--- config.mk ---
export PLATFORM = asap7
export DESIGN_NAME = mac_feeder
export DESIGN_NICKNAME = d
export VERILOG_FILES = /design/src/rtl/mac_pkg.sv /design/src/rtl/op_fifo.sv /design/src/rtl/mac_feeder.sv
export SDC_FILE = /design/constraint.sdc
export NUM_CORES = 1
export LEC_CHECK = 0
export BUFFER_PORTS_ARGS = -buffer_cell BUFx4_ASAP7_75t_R
export CAP_MARGIN = 20
export CELL_PAD_IN_SITES_DETAIL_PLACEMENT = 0
export CELL_PAD_IN_SITES_GLOBAL_PLACEMENT = 2
export CORE_UTILIZATION = 38
export CORNER = BC
export CTS_BUF_LIST = BUFx16f_ASAP7_75t_R
export DETAILED_ROUTE_END_ITERATION = 16
export GPL_ROUTABILITY_DRIVEN = 0
export GPL_TIMING_DRIVEN = 0
export MAX_ROUTING_LAYER = M5
export PLACE_DENSITY_LB_ADDON = 0.1
export SETUP_SLACK_MARGIN = 5.0
export SLEW_MARGIN = 20
export SYNTH_ARGS = -nofsm -noshare
export SYNTH_HDL_FRONTEND = slang
export SYNTH_HIERARCHICAL = 1
export SYNTH_MINIMUM_KEEP_SIZE = 0
export SYNTH_SLANG_ARGS = --single-unit
--- constraint.sdc ---
# times in ps, capacitances in fF
create_clock -name clk -period 300 [get_ports clk]
set_clock_uncertainty 5 [all_clocks]
set_input_delay 15 -clock clk [delete_from_list [all_inputs] [get_ports clk]]
set_output_delay 15 -clock clk [all_outputs]
set_load 0.5 [all_outputs]
--- src/rtl/mac_pkg.sv ---
// Shared widths and FSM encoding for the MAC operand feeder.
// Every width in the feeder and its FIFO is derived from here.
package mac_pkg;

    localparam int unsigned OP_W  = 12;
    localparam int unsigned ACC_W = 25;
    localparam int unsigned ENT_W = 2 * OP_W + 1;

    typedef enum logic [1:0] {
        StIdle   = 2'd0,
        StAccum  = 2'd1,
        StDrain  = 2'd2,
        StResult = 2'd3
    } state_e;

endpackage

--- src/rtl/op_fifo.sv ---
// Synchronous operand-pair FIFO. Each pointer carries an extra MSB so that a
// full FIFO can be told apart from an empty one.
module op_fifo
    import mac_pkg::*;
#(
    parameter int unsigned DEPTH = 4,
    parameter int unsigned WIDTH = ENT_W
) (
    input  logic             clk,
    input  logic             reset_n,
    input  logic             push,
    input  logic [WIDTH-1:0] wdata,
    input  logic             pop,
    output logic [WIDTH-1:0] rdata,
    output logic             full,
    output logic             empty
);

    localparam int unsigned AW = $clog2(DEPTH);

    logic [AW:0]      wr_ptr_q, wr_ptr_d;
    logic [AW:0]      rd_ptr_q, rd_ptr_d;
    logic [WIDTH-1:0] mem [DEPTH];
    logic             do_push, do_pop;

    assign empty   = (wr_ptr_q == rd_ptr_q);
    assign full    = (wr_ptr_q[AW] != rd_ptr_q[AW]) &&
                     (wr_ptr_q[AW-1:0] == rd_ptr_q[AW-1:0]);
    assign do_push = push && !full;
    assign do_pop  = pop && !empty;
    assign rdata   = mem[rd_ptr_q[AW-1:0]];

    always_comb begin
        wr_ptr_d = wr_ptr_q;
        rd_ptr_d = rd_ptr_q;
        if (do_push) begin
            wr_ptr_d = wr_ptr_q + 1'b1;
        end
        if (do_pop) begin
            rd_ptr_d = rd_ptr_q + 1'b1;
        end
    end

    always_ff @(posedge clk or negedge reset_n) begin
        if (!reset_n) begin
            wr_ptr_q <= '0;
            rd_ptr_q <= '0;
        end else begin
            wr_ptr_q <= wr_ptr_d;
            rd_ptr_q <= rd_ptr_d;
        end
    end

    // Storage needs no reset; the pointers alone define what is valid.
    always_ff @(posedge clk) begin
        if (do_push) begin
            mem[wr_ptr_q[AW-1:0]] <= wdata;
        end
    end

endmodule

--- src/rtl/mac_feeder.sv ---
// Buffers operand pairs, streams one vector at a time into an external
// multiply-accumulate unit and captures its sum once the vector has ended.
module mac_feeder
    import mac_pkg::*;
#(
    parameter int unsigned FIFO_DEPTH = 4,
    parameter int unsigned CNT_W      = 8
) (
    input  logic             clk,
    input  logic             reset_n,
    input  logic             in_valid,
    output logic             in_ready,
    input  logic [OP_W-1:0]  in_a,
    input  logic [OP_W-1:0]  in_b,
    input  logic             in_last,
    output logic [OP_W-1:0]  mac_a,
    output logic [OP_W-1:0]  mac_b,
    output logic             mac_clr,
    input  logic [ACC_W-1:0] mac_sum,
    output logic             res_valid,
    input  logic             res_ready,
    output logic [ACC_W-1:0] res_data,
    output logic [CNT_W-1:0] res_count
);

    state_e             state_q, state_d;
    logic [CNT_W-1:0]   cnt_q, cnt_d;
    logic               res_valid_q, res_valid_d;
    logic [ACC_W-1:0]   res_data_q, res_data_d;
    logic [CNT_W-1:0]   res_count_q, res_count_d;
    logic               init_q;

    logic               fifo_full, fifo_empty, fifo_pop;
    logic [ENT_W-1:0]   fifo_rdata;
    logic               head_last;
    logic [OP_W-1:0]    head_a, head_b;

    assign {head_last, head_a, head_b} = fifo_rdata;

    // init_q keeps in_ready low until the first edge after reset releases.
    assign in_ready = init_q && !fifo_full;

    op_fifo #(
        .DEPTH (FIFO_DEPTH),
        .WIDTH (ENT_W)
    ) u_op_fifo (
        .clk     (clk),
        .reset_n (reset_n),
        .push    (in_valid && in_ready),
        .wdata   ({in_last, in_a, in_b}),
        .pop     (fifo_pop),
        .rdata   (fifo_rdata),
        .full    (fifo_full),
        .empty   (fifo_empty)
    );

    always_comb begin
        state_d     = state_q;
        cnt_d       = cnt_q;
        res_valid_d = res_valid_q;
        res_data_d  = res_data_q;
        res_count_d = res_count_q;
        fifo_pop    = 1'b0;
        mac_a       = '0;
        mac_b       = '0;
        mac_clr     = 1'b1;
        unique case (state_q)
            StIdle: begin
                if (!fifo_empty) begin
                    state_d = StAccum;
                    cnt_d   = '0;
                end
            end
            StAccum: begin
                mac_clr = 1'b0;
                // An empty FIFO leaves zeros on the operands so the sum holds.
                if (!fifo_empty) begin
                    fifo_pop = 1'b1;
                    mac_a    = head_a;
                    mac_b    = head_b;
                    if (cnt_q != '1) begin
                        cnt_d = cnt_q + 1'b1;
                    end
                    if (head_last) begin
                        state_d = StDrain;
                    end
                end
            end
            StDrain: begin
                mac_clr     = 1'b0;
                res_data_d  = mac_sum;
                res_count_d = cnt_q;
                res_valid_d = 1'b1;
                state_d     = StResult;
            end
            StResult: begin
                if (res_ready) begin
                    res_valid_d = 1'b0;
                    state_d     = StIdle;
                end
            end
            default: state_d = StIdle;
        endcase
    end

    always_ff @(posedge clk or negedge reset_n) begin
        if (!reset_n) begin
            state_q     <= StIdle;
            cnt_q       <= '0;
            res_valid_q <= 1'b0;
            res_data_q  <= '0;
            res_count_q <= '0;
            init_q      <= 1'b0;
        end else begin
            state_q     <= state_d;
            cnt_q       <= cnt_d;
            res_valid_q <= res_valid_d;
            res_data_q  <= res_data_d;
            res_count_q <= res_count_d;
            init_q      <= 1'b1;
        end
    end

    assign res_valid = res_valid_q;
    assign res_data  = res_data_q;
    assign res_count = res_count_q;

endmodule

==> metrics.yaml, run 1 <==
status: "finished clean"
cts-root-buf: "BUFx16f"
wl_per_cell_um: 2.079
reg2reg_to: "u_op_fifo/mem[1][9]"
syn2layout_area_growth_pct: 28.72
hp-start: "in_a[2]"
yosysTopAreaCell: "DFFHQNx1"
antenna_left: 0
core_area_um2: 274.8
setup_tns_ps: 0
multi_input_area_um2: 47.40
ys_seq_area_frac: 0.4552
ys_types: 39
netlist_area_um2: 106.5
r2r_setup_slack_ps: 19
worst_pin_slew_ps: 184.2
die_y_um: 18.74
cp_slowest_cell: "DFFASRHQNx1"
vdd_drop_max_mv: 14.18
wl_m2_um: 1122
arrival_ps: 261
crit_chain: "BUFx6f, XNOR2x2, AND3x4, INVx2, AND3x1, BUFx6f, BUFx6f, AND2x2, BUFx4"
io_buffers: 113
grt_overflow: 0
drtIter0Drc: 100
final_cell_mix: "121 x INVx1, 116 x BUFx2, 113 x BUFx4"
vias: 7901
die-area_um2: 351.3
cp-start-kind: "flip-flop"
holdCritPathClass: "input port to flip-flop"
die_width_um: 18.74
cts_tree: "built"
initial_core_util: 0.3876
fmax_ghz: 3.561
max_stage_delay_ps: 42
rows: 61
reg2regPathDepth: 11
clkTransAtPathRegs_ps: 10
maxCapViolations: 0
worstHoldEndpoint: "u_op_fifo/mem[1][14]"
viasPerCell: 6.398
routed_wl_um: 2567
cp_max_fo: 10
slew_headroom: 0.4245
clk_latency_ps: 48
syn_avg_cell_area_um2: 0.1277
cts_sinks: 151
grt_max_degree: 52
required_ps: 280
grt_pass1_vias: 7494
hold_violations: 0
fillCellCount: 1540
num-nets-final: 1154
grt_pass1_wl_um: 3967
route.m4.wl_um: 132
min_period_over_period: 0.9361
drc_errors: 0
netlist.area_leader.share: 0.2737
crit_path_end_kind: "output pin"
reg2reg_from: "u_op_fifo/wr_ptr_q[0]"
crit_top_cell: "BUFx6f"
regArea_um2: 48.49
syn_inst: 834
total_power_mw: 4.947
clk_path_buf_depth: 2
hpwlAfterDp_um: 1761
layout_commonest_cell: "INVx1"
holdPathStages: 4
htree_levels: 4
synth.area.top_cells: "DFFHQNx1 27%, DFFASRHQNx1 18%, AO21x1 9.1%"
numCtsBuffers: 17
setup_viol: 0
ys_ff_latch: 151
io_pins: 114
finalMaxSlewViolations: 0
grt_setup_unrepaired: "no"
p_leak_nw: 81.41
track_usage: 0.1188
num_antenna_cells: 0
drive_gt1_frac: 0.4070
ys_warn_count: 33
wl_m3_um: 1257
critPathKind: "flip-flop to output pin"
drt_first_pass_iters: 3
power_density_nw_per_um2: 36080
fin_crit_ps: 280.8
fin_util: 0.4989
critical path, delay by kind of cell (launching register included):
family	cells	cell delay (ps)
buffers and inverters	5	76
DFF	1	42
xor gates and xnor gates	1	30
and+or+nand+nor	3	58
sequential cells by signal, indices dropped and copies added, names as in the netlist:
register	count
state_q	2
u_op_fifo/rd_ptr_q	3
u_op_fifo/mem	100
res_count	8
res_data	25
res_valid	1
u_op_fifo/wr_ptr_q	3
init_q	1
cnt_q	8
synthesized netlist by cell type:
cell and instances:
AO21x2 20, NAND2x2 3, NAND3x1 1, INVx1 120
OR2x2 1, INVx4 1, AOI22x1 1, BUFx2 35
OAI21x1 3, OR4x2 2, DFFASRHQNx1 51, AND3x1 106
OR5x2 1, AND5x1 1, XOR2x1 2, OR3x4 1
TIEHIx1 2, BUFx3 21, AO22x1 1, AND2x2 32
AND4x1 1, XOR2x2 2, DFFHQNx1 100, AO31x2 1
OR5x1 1, OR3x1 9, XNOR2x2 6, OA21x2 63
NOR2x1 4, NAND2x1 86, AO21x1 111, AOI21x1 5
BUFx4f 2, OR4x1 4, AO32x1 1, INVx2 2
OA31x2 1, OA211x2 26, BUFx6f 4
layout make-up:
type / instances / share of cell area
tap: 122 / 0.02595
clock inverter: 14 / 0.007550
tie: 52 / 0.01659
multi-input combinational: 496 / 0.3457
buffer: 62 / 0.03956
timing repair buffer: 197 / 0.1290
clock buffer: 18 / 0.04211
sequential: 151 / 0.3537
inverter: 123 / 0.03988
power by group:
part           internal [mW]  total [mW]  switching, mW
clock                  0.569       0.930          0.361
sequential              1.35        1.52          0.173
combinational           1.36        2.49           1.13
layer usage:
layer  vias up  part of all wire  GRT usage
M7           -                 0          -
M6           0                 0          -
M5           0             0.021    0.01890
M4          70             0.051    0.02065
M3         291              0.49     0.1864
M2        4332              0.44     0.2174
M1        3208                 -          -
worst max-delay path by stage:
stage	startpoint	endpoint	slack, ps	cells after the start
finish	u_op_fifo/wr_ptr_q[0]	mac_a[10]	19	9
global route	u_op_fifo/wr_ptr_q[0]	u_op_fifo/mem[1][10]	7	11
CTS	u_op_fifo/wr_ptr_q[0]	mac_a[10]	6	9
detailed placement	u_op_fifo/wr_ptr_q[0]	u_op_fifo/rd_ptr_q[2]	13	10
global placement	u_op_fifo/wr_ptr_q[0]	u_op_fifo/rd_ptr_q[2]	14	10
floorplan	u_op_fifo/wr_ptr_q[0]	u_op_fifo/rd_ptr_q[2]	36	10
metrics by stage:
step	hold slack, ps	setup WS (ps)	cells	area [um^2]
6_report	1.606	19.17	1235	137.1
5_1_grt	0.1206	6.615	1235	137.1
4_1_cts	0.03114	6.454	1233	136.7
3_5_place_dp	28.51	13.00	1119	123.8
3_3_place_gp	28.81	13.74	1119	123.8
2_1_floorplan	-6.904	36.09	884	108.7
logic make-up after synthesis:
| logic type | share of synthesized area |
|---|---|
| AO/OA/AOI/OAI | 0.2158 |
| XOR/XNOR | 0.01533 |
| buffers and inverters | 0.1001 |
| flip-flops | 0.4552 |
| other | 0.0008212 |
| AND/OR/NAND/NOR | 0.2127 |
timing repair:
action / 4_1_cts / 5_1_grt
gates resized for setup: 7 / 4
cloned: 0 / 0
setup buffers: 0 / 2
endpoints found under the hold margin: 177 / 0
hold buffers: 82 / 0
setup endpoints to repair: 19 / 21
pin swaps: 0 / 1
Note: power is estimated with default switching activity, not from simulation.
==> run 2: changes to the inputs <==
Settings changed: PLACE_DENSITY set to 0.79, PLACE_DENSITY_LB_ADDON 0.1 to unset.
==> metrics.yaml, run 2 (synthesized netlist as in run 1, its figures left out) <==
cp-start-kind: "flip-flop"  # unchanged
largest_reg_flops: 100  # unchanged
num-nets-final: 1158  # was 1154
setup_viol: 0  # unchanged
vdd_drop_max_mv: 13.25  # was 14.18 mV
cts_setup_buffers: 0  # unchanged
cts_tree: "built"  # unchanged
reg2reg_from: "u_op_fifo/rd_ptr_q[2]"  # was u_op_fifo/wr_ptr_q[0]
power_density_nw_per_um2: 36300  # was 36080 nW/um^2
status: "finished clean"  # unchanged
drtIter0Drc: 172  # was 100
layout_commonest_cell: "BUFx2"  # was INVx1
final_cell_mix: "122 x BUFx2, 121 x INVx1, 113 x BUFx4"  # was 121 x INVx1, 116 x BUFx2, 113 x BUFx4
num_antenna_cells: 0  # unchanged
finalMaxSlewViolations: 0  # unchanged
htree_levels: 4  # unchanged
route.m4.wl_um: 145  # was 132 um
fillCellCount: 1555  # was 1540
grt_overflow: 0  # unchanged
drt_first_pass_iters: 4  # was 3
core_area_um2: 274.8  # unchanged
syn2layout_area_growth_pct: 29.78  # was 28.72%
layoutNonFillerInstCount: 1239  # was 1235
numCtsBuffers: 17  # unchanged
io_pins: 114  # unchanged
design_area_um2: 138.2  # was 137.1 um^2
die_width_um: 18.74  # unchanged
drive_gt1_frac: 0.4091  # was 0.4070
drc_errors: 0  # unchanged
track_usage: 0.1169  # was 0.1188
clk_latency_ps: 50  # was 48 ps
total_power_mw: 5.018  # was 4.947 mW
antenna_left: 0  # unchanged
vias: 7986  # was 7901
placedInstanceArea_um2: 123.8  # unchanged
clk_path_buf_depth: 2  # unchanged
grt_setup_unrepaired: "yes"  # was no
viasPerCell: 6.446  # was 6.398
arrival_ps: 319  # was 261 ps
cts-root-buf: "BUFx16f"  # unchanged
grt_max_degree: 52  # unchanged
routed_wl_um: 2536  # was 2567 um
reg2regPathDepth: 10  # was 11
clkTransAtPathRegs_ps: 11  # was 10 ps
min_period_over_period: 0.9612  # was 0.9361
required_ps: 331  # was 280 ps
worst_pin_slew_ps: 184.6  # was 184.2 ps
holdCritPathClass: "input port to flip-flop"  # unchanged
hpwlAfterDp_um: 1735  # was 1761 um
die-area_um2: 351.3  # unchanged
holdPathStages: 4  # unchanged
slew_headroom: 0.4231  # was 0.4245
r2r_setup_slack_ps: 12  # was 19 ps
hp-start: "mac_sum[8]"  # was in_a[2]
wl_per_cell_um: 2.047  # was 2.079 um
die_y_um: 18.74  # unchanged
p_leak_nw: 82.25  # was 81.41 nW
maxCapViolations: 0  # unchanged
critPathKind: "flip-flop to flip-flop"  # was flip-flop to output pin
wl_m2_um: 1083  # was 1122 um
io_buffers: 113  # unchanged
regArea_um2: 48.49  # unchanged
fmax_ghz: 3.468  # was 3.561 GHz
wl_m3_um: 1244  # was 1257 um
grt_pass1_wl_um: 3914  # was 3967 um
cp_max_fo: 10  # unchanged
setup_tns_ps: 0  # unchanged
grt_pass1_vias: 7516  # was 7494
crit_path_end_kind: "flip-flop"  # was output pin
dp.cells: 1119  # unchanged
hold_violations: 0  # unchanged
initial_core_util: 0.3876  # unchanged
fin_crit_ps: 288.4  # was 280.8 ps
worstHoldEndpoint: "res_data[8]"  # was u_op_fifo/mem[1][14]
cts_sinks: 151  # unchanged
rows: 61  # unchanged
reg2reg_to: "u_op_fifo/mem[2][16]"  # was u_op_fifo/mem[1][9]
multi_input_area_um2: 47.40  # unchanged
==> run 2: cell types whose count changed in the layout (fill, tap and decap cells not counted), moves of 2 or more <==
cell	delta
INVx2	-3
BUFx16f	+2
INVx3	-3
BUFx2	+6
BUFx3	-2
==> run 2: how the worst max path moves through the flow <==
stage / slack (ps) / cells past startpoint / end / start
floorplan: 36 / 10 / u_op_fifo/rd_ptr_q[2] / u_op_fifo/wr_ptr_q[0]
global placement: 14 / 10 / u_op_fifo/mem[1][16] / u_op_fifo/rd_ptr_q[2]
detailed placement: 11 / 10 / u_op_fifo/mem[1][17] / u_op_fifo/rd_ptr_q[2]
CTS: 7 / 9 / mac_b[1] / u_op_fifo/wr_ptr_q[0]
global route: 4 / 10 / u_op_fifo/mem[2][16] / u_op_fifo/rd_ptr_q[2]
finish: 12 / 10 / u_op_fifo/mem[2][16] / u_op_fifo/rd_ptr_q[2]
==> run 2: metrics by stage <==
| step | setup slack [ps] | hold WS [ps] | util |
|---|---|---|---|
| floorplan | 36.09 | -6.904 | - |
| detailed placement | 11.38 | 30.07 | 0.4505 |
| finish | 11.63 | 0.9437 | 0.5031 |
| CTS | 7.312 | 0.02047 | 0.5006 |
| global route | 4.297 | 0.2821 | 0.5031 |
| global placement | 13.86 | 29.93 | 0.4505 |
==> run 2: per-layer routing <==
layer	part of all wire	global-route usage	vias to the layer above
M6	0	-	0
M1	-	-	3217
M7	0	-	-
M3	0.49	0.1852	319
M5	0.025	0.01984	0
M4	0.057	0.02144	72
M2	0.43	0.2092	4378
==> run 2: where the power goes <==
part | internal, mW | switching, mW | total [mW]
clock | 0.633 | 0.377 | 1.01
sequential | 1.35 | 0.174 | 1.52
combinational | 1.36 | 1.13 | 2.49
==> run 2: worst max-delay path, stage by stage, from the launching register on <==
cell and delay, ps:
DFFASRHQNx1 53, XNOR2x2 34, OR3x1 23, BUFx6f 17
INVx2 8, NOR2x1 9, AND2x2 20, OA31x2 34
NAND2x2 25, BUFx3 25, AO21x1 16
==> run 2: repair_timing <==
action	CTS	global route
hold buffers	82	6
setup endpoints to repair	19	22
endpoints found under the hold margin	177	6
pin swaps	0	1
gates resized for setup	5	6
==> run 2: area by class of cell <==
class / count / area share
Buffer: 62 / 0.03923
Clock buffer: 20 / 0.04640
Clock inverter: 12 / 0.009175
Inverter: 123 / 0.03955
Multi-Input combinational cell: 496 / 0.3429
Sequential cell: 151 / 0.3508
Tap cell: 122 / 0.02573
Tie cell: 52 / 0.01645
Timing Repair Buffer: 201 / 0.1298
